$ cat src/rtl/mips_defs.sv
// rtl/mips_defs.sv - opcode, state, ALUOp and alu_ctrl encodings shared by the MIPS control and datapath
package mips_defs;

    localparam logic [5:0] OP_RTYPE = 6'b000000;
    localparam logic [5:0] OP_LW    = 6'b100011;
    localparam logic [5:0] OP_SW    = 6'b101011;
    localparam logic [5:0] OP_BEQ   = 6'b000100;
    localparam logic [5:0] OP_BNE   = 6'b000101;
    localparam logic [5:0] OP_ADDI  = 6'b001000;
    localparam logic [5:0] OP_J     = 6'b000010;

    localparam logic [5:0] FN_ADD = 6'b100000;
    localparam logic [5:0] FN_SUB = 6'b100010;
    localparam logic [5:0] FN_AND = 6'b100100;
    localparam logic [5:0] FN_OR  = 6'b100101;
    localparam logic [5:0] FN_SLT = 6'b101010;

    localparam logic [3:0] ALU_AND = 4'b0000;
    localparam logic [3:0] ALU_OR  = 4'b0001;
    localparam logic [3:0] ALU_ADD = 4'b0010;
    localparam logic [3:0] ALU_SUB = 4'b0110;
    localparam logic [3:0] ALU_SLT = 4'b0111;

    typedef enum logic [1:0] {
        ALUOP_ADD   = 2'b00,
        ALUOP_SUB   = 2'b01,
        ALUOP_FUNCT = 2'b10
    } aluop_t;

    typedef enum logic [3:0] {
        S_FETCH   = 4'd0,
        S_DECODE  = 4'd1,
        S_MEMADR  = 4'd2,
        S_MEMRD   = 4'd3,
        S_MEMWB   = 4'd4,
        S_MEMWR   = 4'd5,
        S_RTEXE   = 4'd6,
        S_ALUWB   = 4'd7,
        S_BRANCH  = 4'd8,
        S_ADDIEXE = 4'd9,
        S_ADDIWB  = 4'd10,
        S_JUMP    = 4'd11
    } state_t;

endpackage

$ cat src/rtl/alu_control.sv
// rtl/alu_control.sv - combinational ALUOp/funct to alu_ctrl decoder
// Ports: alu_op (2, ALUOp code), funct (6, instruction[5:0]) -> alu_ctrl (4)
module alu_control
    import mips_defs::*;
(
    input  logic [1:0] alu_op,
    input  logic [5:0] funct,
    output logic [3:0] alu_ctrl
);

    always_comb begin
        alu_ctrl = ALU_ADD;
        case (alu_op)
            ALUOP_ADD: alu_ctrl = ALU_ADD;
            ALUOP_SUB: alu_ctrl = ALU_SUB;
            ALUOP_FUNCT: begin
                case (funct)
                    FN_ADD:  alu_ctrl = ALU_ADD;
                    FN_SUB:  alu_ctrl = ALU_SUB;
                    FN_AND:  alu_ctrl = ALU_AND;
                    FN_OR:   alu_ctrl = ALU_OR;
                    FN_SLT:  alu_ctrl = ALU_SLT;
                    default: alu_ctrl = ALU_ADD;
                endcase
            end
            default: alu_ctrl = ALU_ADD;
        endcase
    end

endmodule

$ cat src/rtl/multi_cycle_control.sv
// rtl/multi_cycle_control.sv - multi-cycle MIPS control FSM with retire and cycle counters
// Ports: clk, rst_n (async, active-low), opcode/funct from the IR, mem_ready;
//        datapath controls (pc_write .. alu_ctrl), bad_op pulse, instr_count/cycle_count.
module multi_cycle_control
    import mips_defs::*;
#(
    parameter int CNT_W = 32
) (
    input  logic             clk,
    input  logic             rst_n,
    input  logic [5:0]       opcode,
    input  logic [5:0]       funct,
    input  logic             mem_ready,
    output logic             pc_write,
    output logic             pc_write_cond,
    output logic             branch_ne,
    output logic             i_or_d,
    output logic             mem_read,
    output logic             mem_write,
    output logic             ir_write,
    output logic             mem_to_reg,
    output logic             reg_dst,
    output logic             reg_write,
    output logic             alu_src_a,
    output logic [1:0]       alu_src_b,
    output logic [1:0]       pc_source,
    output logic [3:0]       alu_ctrl,
    output logic             bad_op,
    output logic [CNT_W-1:0] instr_count,
    output logic [CNT_W-1:0] cycle_count
);

    state_t state, next_state;
    aluop_t alu_op;
    logic   pc_write_s, pc_write_cond_s, mem_read_s, mem_write_s;
    logic   ir_write_s, reg_write_s, bad_op_s, retire;

    always_ff @(posedge clk or negedge rst_n) begin
        if (!rst_n) begin
            state       <= S_FETCH;
            instr_count <= '0;
            cycle_count <= '0;
        end else begin
            state       <= next_state;
            cycle_count <= cycle_count + CNT_W'(1);
            if (retire) begin
                instr_count <= instr_count + CNT_W'(1);
            end
        end
    end

    always_comb begin
        next_state      = state;
        pc_write_s      = 1'b0;
        pc_write_cond_s = 1'b0;
        mem_read_s      = 1'b0;
        mem_write_s     = 1'b0;
        ir_write_s      = 1'b0;
        reg_write_s     = 1'b0;
        bad_op_s        = 1'b0;
        branch_ne       = 1'b0;
        i_or_d          = 1'b0;
        mem_to_reg      = 1'b0;
        reg_dst         = 1'b0;
        alu_src_a       = 1'b0;
        alu_src_b       = 2'b00;
        pc_source       = 2'b00;
        alu_op          = ALUOP_ADD;
        retire          = 1'b0;
        case (state)
            S_FETCH: begin
                mem_read_s = 1'b1;
                alu_src_b  = 2'b01;
                ir_write_s = mem_ready;
                pc_write_s = mem_ready;
                if (mem_ready) next_state = S_DECODE;
            end
            S_DECODE: begin
                alu_src_b = 2'b11;
                case (opcode)
                    OP_LW, OP_SW:   next_state = S_MEMADR;
                    OP_RTYPE:       next_state = S_RTEXE;
                    OP_BEQ, OP_BNE: next_state = S_BRANCH;
                    OP_ADDI:        next_state = S_ADDIEXE;
                    OP_J:           next_state = S_JUMP;
                    default: begin
                        bad_op_s   = 1'b1;
                        next_state = S_FETCH;
                    end
                endcase
            end
            S_MEMADR: begin
                alu_src_a  = 1'b1;
                alu_src_b  = 2'b10;
                next_state = (opcode == OP_SW) ? S_MEMWR : S_MEMRD;
            end
            S_MEMRD: begin
                mem_read_s = 1'b1;
                i_or_d     = 1'b1;
                if (mem_ready) next_state = S_MEMWB;
            end
            S_MEMWR: begin
                mem_write_s = 1'b1;
                i_or_d      = 1'b1;
                if (mem_ready) begin
                    next_state = S_FETCH;
                    retire     = 1'b1;
                end
            end
            S_MEMWB: begin
                reg_write_s = 1'b1;
                mem_to_reg  = 1'b1;
                next_state  = S_FETCH;
                retire      = 1'b1;
            end
            S_RTEXE: begin
                alu_src_a  = 1'b1;
                alu_op     = ALUOP_FUNCT;
                next_state = S_ALUWB;
            end
            S_ALUWB: begin
                reg_write_s = 1'b1;
                reg_dst     = 1'b1;
                next_state  = S_FETCH;
                retire      = 1'b1;
            end
            S_BRANCH: begin
                alu_src_a       = 1'b1;
                alu_op          = ALUOP_SUB;
                pc_write_cond_s = 1'b1;
                pc_source       = 2'b01;
                branch_ne       = (opcode == OP_BNE);
                next_state      = S_FETCH;
                retire          = 1'b1;
            end
            S_ADDIEXE: begin
                alu_src_a  = 1'b1;
                alu_src_b  = 2'b10;
                next_state = S_ADDIWB;
            end
            S_ADDIWB: begin
                reg_write_s = 1'b1;
                next_state  = S_FETCH;
                retire      = 1'b1;
            end
            S_JUMP: begin
                pc_write_s = 1'b1;
                pc_source  = 2'b10;
                next_state = S_FETCH;
                retire     = 1'b1;
            end
            default: next_state = S_FETCH;
        endcase
    end

    // Enables are gated by rst_n so nothing writes while reset is held,
    // even though the reset state (FETCH) would otherwise request a read.
    assign pc_write      = pc_write_s & rst_n;
    assign pc_write_cond = pc_write_cond_s & rst_n;
    assign mem_read      = mem_read_s & rst_n;
    assign mem_write     = mem_write_s & rst_n;
    assign ir_write      = ir_write_s & rst_n;
    assign reg_write     = reg_write_s & rst_n;
    assign bad_op        = bad_op_s & rst_n;

    alu_control u_alu_control (
        .alu_op   (alu_op),
        .funct    (funct),
        .alu_ctrl (alu_ctrl)
    );

endmodule
$ cat config.mk
export PLATFORM = asap7
export DESIGN_NAME = multi_cycle_control
export DESIGN_NICKNAME = d
export VERILOG_FILES = /design/src/rtl/mips_defs.sv /design/src/rtl/alu_control.sv /design/src/rtl/multi_cycle_control.sv
export SDC_FILE = /design/constraint.sdc
export NUM_CORES = 1
export LEC_CHECK = 0
export BUFFER_PORTS_ARGS = -buffer_cell BUFx3_ASAP7_75t_R
export CAP_MARGIN = 10
export CORE_MARGIN = 1
export CORE_UTILIZATION = 40
export CORNER = TC
export CTS_BUF_LIST = BUFx8_ASAP7_75t_R
export CTS_CLUSTER_DIAMETER = 30
export DETAILED_ROUTE_END_ITERATION = 7
export GPL_TIMING_DRIVEN = 0
export PLACE_DENSITY = 0.65
export SETUP_SLACK_MARGIN = 2.0
export SLEW_MARGIN = 20
export SYNTH_ARGS = -nofsm -noshare
export SYNTH_HDL_FRONTEND = slang
export SYNTH_SLANG_ARGS = --single-unit
$ cat constraint.sdc
# times in ps, capacitances in fF
create_clock -name clk -period 330 [get_ports clk]
set_clock_uncertainty 15 [all_clocks]
set_input_delay 33 -clock clk [delete_from_list [all_inputs] [get_ports clk]]
set_output_delay 33 -clock clk [all_outputs]
set_load 1 [all_outputs]
==> flow_summary.toml, run 1 <==
[pwr]
p_leak_nw = 70.4
power_density_mw_per_mm2 = 10700
power_frac_comb_pct = 43.0
peakVddDrop_v = 0.00325
cell_internal_pwr_mw = 0.517
p_sw_share_pct = 36.1
switchingPower_mw = 0.292
pwr-share-seq_pct = 30.2
pwr-share-clk_pct = 26.8
power_mw = 0.809

[worst_setup_path]
cp.required_ps = 350
critPathMaxFanout = 9
start_kind = "register"
critPathKind = "reg2reg"
r2r_slack_ps = 6
cp.depth = 5
reg2reg_from = "instr_count[5]$_DFFE_PN0P_"
worst-path-buf-inv = 0
r2r_cells = 5
worstPathArrival_ps = 345
cp-end-kind = "register"
r2r_end = "instr_count[24]$_DFFE_PN0P_"
crit_path_cell_trace = "OR3x1 -> OR4x2 -> OR2x2 -> OR5x1 -> XNOR2x2"
max_stage_delay_ps = 66
setup.worst_path.end = "instr_count[24]$_DFFE_PN0P_"
cp_top_family = "simple AND/OR/NAND/NOR gates"
critPathLaunch = "instr_count[5]$_DFFE_PN0P_"
crit_path_top_delay_cell = "DFFASRHQNx1"

[cells_and_area]
layout_commonest_cell = "BUFx3"
area_delta_synth_final_pct = 31.4
diodes = 0
postLayoutCellArea_um2 = 75.7
nets = 611
drive_gt1_share_pct = 39.1
fill_cells = 761
final_cell_mix = "BUFx3, INVx1, DFFASRHQNx1, TIEHIx1, XNOR2x2"
finalNonFillerCells = 689

[route]
drc = 0
via_per_inst = 6.38
routedWlPerCell_um = 1.75
ant_nets = 0
drt_first_pass_iters = 3
drt_iter0_markers = 143
via_count = 4396
routed_wl_um = 1210

[placement]
place.port_buffers = 96
place_hpwl_um = 874
gp_routability_congestion = 0.554
dp.cells = 654
detailed_place.area_um2 = 71.5

[timing]
setup_violations = 0
rsz0062_at_grt = "false"
slew_viol_final = 0
timing.hold.ws_ps = 1.24
finalHoldViolations = 0
fin_crit_ps = 324
worst_pin_slew_ps = 230
fmax_mhz = 3080
min_period_over_period_pct = 98.3
relSlewSlack_pct = 28.2

[hold_path]
min-delay-path-class = "in2reg"
hp-start = "opcode[2]"
min_path_cells = 3

[floorplanning]
dieArea_um2 = 196
core_um2 = 142
rows = 44
start_util_pct = 40.6
io_pins = 99
die_h_um = 14.0
die_w_um = 14.0

[synthesis]
synth.cell_area_um2 = 57.6
synth_cell_types = 33
postSynthAreaPerCell_um2 = 0.143
synthCells = 403
synth-seq-area-share_pct = 44.7
synth_seq_cells = 68
synth.yosys.warnings = 1

[run_status]
status = "finished, final reports clean"

[clocking]
clk_latency_ps = 54
cts_root_buf = "BUFx8"
cts_hold_buf = 0
cts_tree = "done"
clock_sinks = 68
numCtsBuffers = 9
cts_buffer_depth = 2
cts_max_level = 3
clk_pin_slew_ps = 15

[global_routing]
grt_max_degree = 76
grt_pass1_vias = 4052
grt_overflow_total = 0
grt_pass1_wl_um = 1950
groute.usage.overall_pct = 7.69

[flow_run]
drv_cap = 0
per-layer routing:
layer,track usage (%),vias to the layer above,routed length [um]
M7,0,-,0
M1,-,1662,-
M4,3.15,54,133
M6,0,0,0
M3,14.3,274,553
M5,3.48,0,52
M2,17.1,2406,467
area by class of cell:
type                       count  area, um2  area share [%]
tap                           88       2.57            3.39
clock buffer                  12       2.10            2.77
tie                           69       3.02            3.99
multi-input combinational    243       27.4            36.2
inverter                      77       3.43            4.52
clock inverter                 4      0.262           0.347
sequential                    68       25.8            34.0
buffer                        13       1.06            1.41
timing repair buffer         115       10.1            13.4
through the flow:
step / setup slack, ps / TNS [ps] / utilization (%)
after global placement: -16.6 / -66.7 / 50.4
after global routing: 1.90 / 0 / 53.4
final: 5.54 / 0 / 53.4
after floorplan: 1.46 / 0 / -
after CTS: 2.29 / 0 / 53.0
after detailed placement: -18.0 / -77.8 / 50.4
worst min path at each step:
stage | endpoint | slack [ps]
after global placement | cycle_count[0]$_DFF_PN0_ | 43
after CTS | state[3]$_DFFE_PN0P_ | 0.4
after global routing | state[3]$_DFFE_PN0P_ | -0.2
after detailed placement | cycle_count[0]$_DFF_PN0_ | 43
after floorplan | cycle_count[0]$_DFF_PN0_ | -3
final | state[3]$_DFFE_PN0P_ | 1
worst register-to-register path, stage delays in order (launching register included):
cell         delay (ps)
DFFASRHQNx1          66
OR3x1                40
OR4x2                63
OR2x2                40
OR5x1                51
XNOR2x2              31
power groups by stage:
stage	sequential (mW)	combinational (mW)	clock, mW
after detailed placement	0.252	0.318	0
after floorplan	0.247	0.229	0
after CTS	0.244	0.344	0.221
final	0.244	0.348	0.217
after global placement	0.251	0.316	0
after global routing	0.246	0.367	0.230
cell usage after synthesis:
cell type	count	area, um2
AO22x1	1	0.131
AOI211x1	1	0.175
NOR2x1	17	1.49
OR5x1	10	1.17
NAND2x1	7	0.612
OR2x2	10	0.875
BUFx6f	1	0.146
BUFx2	12	0.875
NOR3x1	2	0.321
XNOR2x2	48	7.70
OA21x2	8	0.816
AOI22x1	1	0.146
AND3x1	12	1.05
OA211x2	1	0.117
AOI21x1	5	0.583
OAI21x1	7	0.816
AND2x2	15	1.31
AND5x1	5	0.583
DFFASRHQNx1	68	25.8
OR3x1	30	2.62
TIELOx1	1	0.0437
INVx1	77	3.37
XOR2x2	2	0.321
XNOR2x1	2	0.350
AO221x1	1	0.146
AND4x1	5	0.510
AOI221x1	1	0.204
OR5x2	1	0.131
NAND3x1	2	0.321
TIEHIx1	1	0.0437
OR4x1	36	3.67
AO21x1	11	0.962
AO32x1	2	0.233
cell families after synthesis:
logic type	after synthesis	share of synthesized area (%)
simple gates	152	25.5
xor+xnor	52	14.5
buf+inv	90	7.62
compound gates	39	7.52
other cells	2	0.152
flops	68	44.7
registers in the layout, summed over array words and instances, names as in the netlist:
signal,count
state,4
cycle_count,32
instr_count,32
repair_timing:
item | 4_1_cts | 5_1_grt
cloned | 0 | 0
setup endpoints to repair | 17 | 20
pin swaps | 3 | 0
setup buffers | 13 | 6
gates resized for setup | 6 | 3
No activity file was read; power rests on OpenSTA's default activity.
==> inputs of run 2 (changes only) <==
==> constraint.sdc (replaced) <==
# times in ps, capacitances in fF
create_clock -name clk -period 330 [get_ports clk]
set_clock_uncertainty 15 [all_clocks]
set_input_delay 0 -clock clk [delete_from_list [all_inputs] [get_ports clk]]
set_output_delay 0 -clock clk [all_outputs]
set_load 1 [all_outputs]
==> flow_summary.toml, run 2 (synthesized netlist as in run 1, its figures left out) <==
[global_routing]
groute.usage.overall_pct = 7.85
grt_overflow_total = 0
grt_pass1_wl_um = 1980
grt_max_degree = 69
grt_pass1_vias = 4097

[pwr]
pwr-share-clk_pct = 26.9
p_leak_nw = 70.7
power_frac_comb_pct = 42.8
p_sw_share_pct = 36.2
pwr-share-seq_pct = 30.3
switchingPower_mw = 0.291
power_density_mw_per_mm2 = 10500
peakVddDrop_v = 0.00314
cell_internal_pwr_mw = 0.513

[clocking]
numCtsBuffers = 9
clk_pin_slew_ps = 15
cts_tree = "done"
cts_max_level = 3
cts_buffer_depth = 2
clock_sinks = 68
cts_root_buf = "BUFx8"
clk_latency_ps = 53

[route]
via_count = 4434
drt_first_pass_iters = 4
top_layer_used = "M5"
drt_iter0_markers = 146
ant_nets = 0
routedWlPerCell_um = 1.75
m3_length_um = 560
drc = 0
routed_wl_um = 1220
m2_length_um = 474
m4_length_um = 132
via_per_inst = 6.36

[cells_and_area]
final_cell_mix = "BUFx3, INVx1, DFFASRHQNx1, TIEHIx1, XNOR2x2"
reg_top3 = "cycle_count (32), instr_count (32), state (4)"
diodes = 0
postLayoutCellArea_um2 = 76.3
drive_gt1_share_pct = 39.4
layout_commonest_cell = "BUFx3"
nets = 619
area_delta_synth_final_pct = 32.4

[worst_setup_path]
cp-end-kind = "register"
worstPathArrival_ps = 339
cp.required_ps = 349
critPathKind = "reg2reg"
critPathMaxFanout = 10
start_kind = "register"

[placement]
gp_routability_congestion = 0.554
detailed_place.area_um2 = 71.5
place_hpwl_um = 874
place.port_buffers = 96

[timing]
relSlewSlack_pct = 65.0
min_period_over_period_pct = 97.2
worst_pin_slew_ps = 112
rsz0062_at_grt = "false"
fmax_mhz = 3120
setup_violations = 0
fin_crit_ps = 321
timing.hold.ws_ps = 2.98
finalHoldViolations = 0
slew_viol_final = 0

[floorplanning]
start_util_pct = 40.6
dieArea_um2 = 196
die_w_um = 14.0
die_h_um = 14.0
io_pins = 99
rows = 44
core_um2 = 142

[flow_run]
drv_cap = 0

[hold_path]
min-delay-path-class = "in2reg"

[run_status]
status = "finished, final reports clean"
==> run 2: stage by stage <==
stage | instances | setup TNS (ps) | setup WS, ps | power, mW | utilization, %
after detailed placement | 654 | -77.8 | -18.0 | 0.570 | 50.4
after CTS | 690 | 0 | 2.28 | 0.800 | 53.4
after global routing | 697 | 0 | 2.06 | 0.839 | 53.8
final | 697 | 0 | 9.20 | 0.805 | 53.8
after floorplan | 470 | 0 | 1.46 | 0.476 | -
after global placement | 654 | -66.7 | -16.6 | 0.567 | 50.4
==> run 2: what timing repair did <==
action	CTS	global route
setup buffers	7	7
setup endpoints to repair	11	11
hold buffers	13	0
endpoints found under the hold margin	72	0
pin swaps	3	2
==> run 2: path summary, 6_finish.rpt <==
path	startpoint	endpoint	slack (ps)	cells after the start
worst max-delay path	cycle_count[4]$_DFF_PN0_	cycle_count[27]$_DFF_PN0_	9	6
worst min-delay path	opcode[3]	state[1]$_DFFE_PN0P_	3	4
worst max register to register	cycle_count[4]$_DFF_PN0_	cycle_count[27]$_DFF_PN0_	9	6
worst min register to register	cycle_count[18]$_DFF_PN0_	cycle_count[18]$_DFF_PN0_	51	1
max in group asynchronous	rst_n	cycle_count[2]$_DFF_PN0_	260	4
min in group asynchronous	rst_n	cycle_count[26]$_DFF_PN0_	6	4
==> run 2: layout make-up <==
cell class / count / area [um2]
repair buffers: 123 / 10.7
tie cells: 69 / 3.02
flip-flops and latches: 68 / 25.8
clock inverters: 4 / 0.262
inverters: 77 / 3.40
clock buffers: 12 / 2.10
well taps: 88 / 2.57
plain buffers: 13 / 1.04
multi-input cells: 243 / 27.5
fillers: 758 / 65.5
==> run 2: layer usage <==
layer	GRT usage, %	vias up
M7	0	-
M2	17.4	2426
M4	3.03	52
M3	14.8	278
M1	-	1678
M6	0	0
M5	3.48	0
==> run 2: power groups by stage <==
stage / Combinational, mW / Clock (mW) / Sequential [mW]
6_report: 0.344 / 0.216 / 0.244
5_1_grt: 0.363 / 0.229 / 0.246
4_1_cts: 0.333 / 0.221 / 0.246
3_5_place_dp: 0.318 / 0 / 0.252
3_3_place_gp: 0.316 / 0 / 0.251
2_1_floorplan: 0.229 / 0 / 0.247
==> run 2: worst max-delay path, cell delays in order, from the launching register on <==
cell and delay, ps:
DFFASRHQNx1 61, OR5x2 64, OR4x1 39, BUFx6f 24, OR3x1 40, OR4x1 43
XNOR2x1 14
==> inputs of run 3 (changes only) <==
Clock period 330 ps to 275 ps, I/O delays scaled along.
==> flow_summary.toml, run 3 (synthesized netlist as in run 1, its figures left out) <==
[run_status]
status = "finished with violations"
violations = "hold timing, setup timing"

[timing]
finalHoldViolations = 2
setup_violations = 52
rsz0062_at_grt = "true"
slew_viol_final = 0
timing.hold.ws_ps = -5.65
min_period_over_period_pct = 112
relSlewSlack_pct = 56.1
fin_ws_ps = -34.1
tns_ps = -883
fin_crit_ps = 309
worst_pin_slew_ps = 140
fmax_mhz = 3240

[floorplanning]
dieArea_um2 = 196
core_um2 = 142
start_util_pct = 40.6
die_w_um = 14.0
die_h_um = 14.0
rows = 44
io_pins = 99

[route]
routedWlPerCell_um = 1.73
via_per_inst = 6.20
via_count = 4687
m3_length_um = 639
drc = 0
m4_length_um = 125
routed_wl_um = 1310
drt_first_pass_iters = 3
m2_length_um = 502
ant_nets = 0
drt_iter0_markers = 122

[pwr]
cell_internal_pwr_mw = 0.704
p_sw_share_pct = 35.0
p_leak_nw = 83.2
pwr-share-seq_pct = 26.5
power_frac_comb_pct = 52.4
pwr-share-clk_pct = 21.1
switchingPower_mw = 0.380
power_density_mw_per_mm2 = 13100
peakVddDrop_v = 0.00341

[worst_setup_path]
start_kind = "register"
critPathLaunch = "cycle_count[3]$_DFF_PN0_"
cp.depth = 6
cp.required_ps = 294
cp_top_family = "simple AND/OR/NAND/NOR gates"
crit_path_cell_trace = "OR5x2 -> OR4x1 -> BUFx6f -> OR3x1 -> OR4x1 -> XNOR2x1"
reg2reg_from = "cycle_count[3]$_DFF_PN0_"
setup.worst_path.end = "cycle_count[27]$_DFF_PN0_"
cp-end-kind = "register"
r2r_end = "cycle_count[27]$_DFF_PN0_"
critPathKind = "reg2reg"
r2r_cells = 6
max_stage_delay_ps = 65
crit_path_frequent_cell = "OR4x1"
critPathMaxFanout = 5
crit_path_top_delay_cell = "DFFASRHQNx1"
worst-path-buf-inv = 1
r2r_slack_ps = -34
worstPathArrival_ps = 328

[global_routing]
grt_max_degree = 69
groute.usage.overall_pct = 8.23
grt_pass1_vias = 4481
grt_overflow_total = 0
grt_pass1_wl_um = 2090

[placement]
gp_routability_congestion = 0.550
detailed_place.area_um2 = 71.8
place_hpwl_um = 880
place.port_buffers = 96

[clocking]
clk_latency_ps = 53
cts_root_buf = "BUFx8"
numCtsBuffers = 9
cts_max_level = 3
cts_buffer_depth = 2
clk_pin_slew_ps = 15
clock_sinks = 68
cts_tree = "done"

[cells_and_area]
reg_top3 = "cycle_count (32), instr_count (32), state (4)"
postLayoutCellArea_um2 = 83.0
layout_commonest_cell = "BUFx3"
final_cell_mix = "BUFx3, INVx1, DFFASRHQNx1, TIEHIx1, XNOR2x2"
nets = 680
multi_input_area_um2 = 28.1
regArea_um2 = 25.8
fill_cells = 778
drive_gt1_share_pct = 46.4
area_delta_synth_final_pct = 44.0
diodes = 0

[flow_run]
drv_cap = 0

[hold_path]
min-delay-path-class = "in2async"
-- run 3: cell count changes in the layout (fill, tap and decap cells not counted), moves of 2 or more --
cell and delta:
AND4x2 +2, BUFx3 +47, INVx2 +2, AND4x1 -2, BUFx6f +18, AND5x2 +2, BUFx2 -4, AND5x1 -2
BUFx8 -2, NOR2x1 -3, NOR2x2 +3
-- run 3: worst min-delay path, stage by stage --
cell	delay, ps
BUFx2	13
BUFx2	16
BUFx3	23
BUFx8	43
-- run 3: area by class of cell --
cell class              count  share of cell area, %
inverters                  77                   4.13
tie cells                  69                   3.64
plain buffers               9                   1.14
multi-input cells         243                   33.8
repair buffers            188                   20.7
clock buffers              10                   2.11
clock inverters             4                  0.264
well taps                  88                   3.09
flip-flops and latches     68                   31.1
-- run 3: stage by stage --
step	utilization (%)	power, mW	cells	worst slack (ps)
global route	58.5	1.12	756	-41.6
floorplan	-	0.579	470	-53.4
finish	58.5	1.08	756	-34.1
global placement	50.6	0.689	654	-69.0
CTS	57.1	1.06	740	-43.0
detailed placement	50.6	0.692	654	-67.2
-- run 3: worst min path at each step --
stage                   start                   endpoint  slack [ps]  depth (start not counted)
global placement    opcode[2]       state[3]$_DFFE_PN0P_          23                          3
global route        opcode[5]       state[0]$_DFFE_PN0P_           7                          5
finish                  rst_n  cycle_count[31]$_DFF_PN0_          -6                          4
CTS                 opcode[5]       state[0]$_DFFE_PN0P_           3                          5
floorplan               rst_n   cycle_count[0]$_DFF_PN0_         -36                          0
detailed placement  opcode[2]       state[3]$_DFFE_PN0P_          24                          3
-- run 3: power by group through the flow --
stage                     logic [mW]  registers (mW)  clock network [mW]
after global placement         0.387           0.302                   0
final                          0.567           0.287               0.229
after floorplan                0.281           0.298                   0
after global routing           0.591           0.289               0.244
after CTS                      0.536           0.289               0.234
after detailed placement       0.389           0.303                   0
-- run 3: layer usage --
layer	GRT usage, %	part of all wire [%]	vias to the layer above
M7	0	0	-
M6	0	0	0
M2	17.8	38	2573
M3	16.5	49	267
M1	-	-	1796
M4	3.29	9.5	51
M5	2.74	3.1	0
-- run 3: what timing repair did --
action,in CTS,in global routing
hold buffers,15,0
pin swaps,41,31
gates cloned,2,0
hold endpoints to repair,72,0
setup endpoints to repair,64,66
setup buffers,56,20
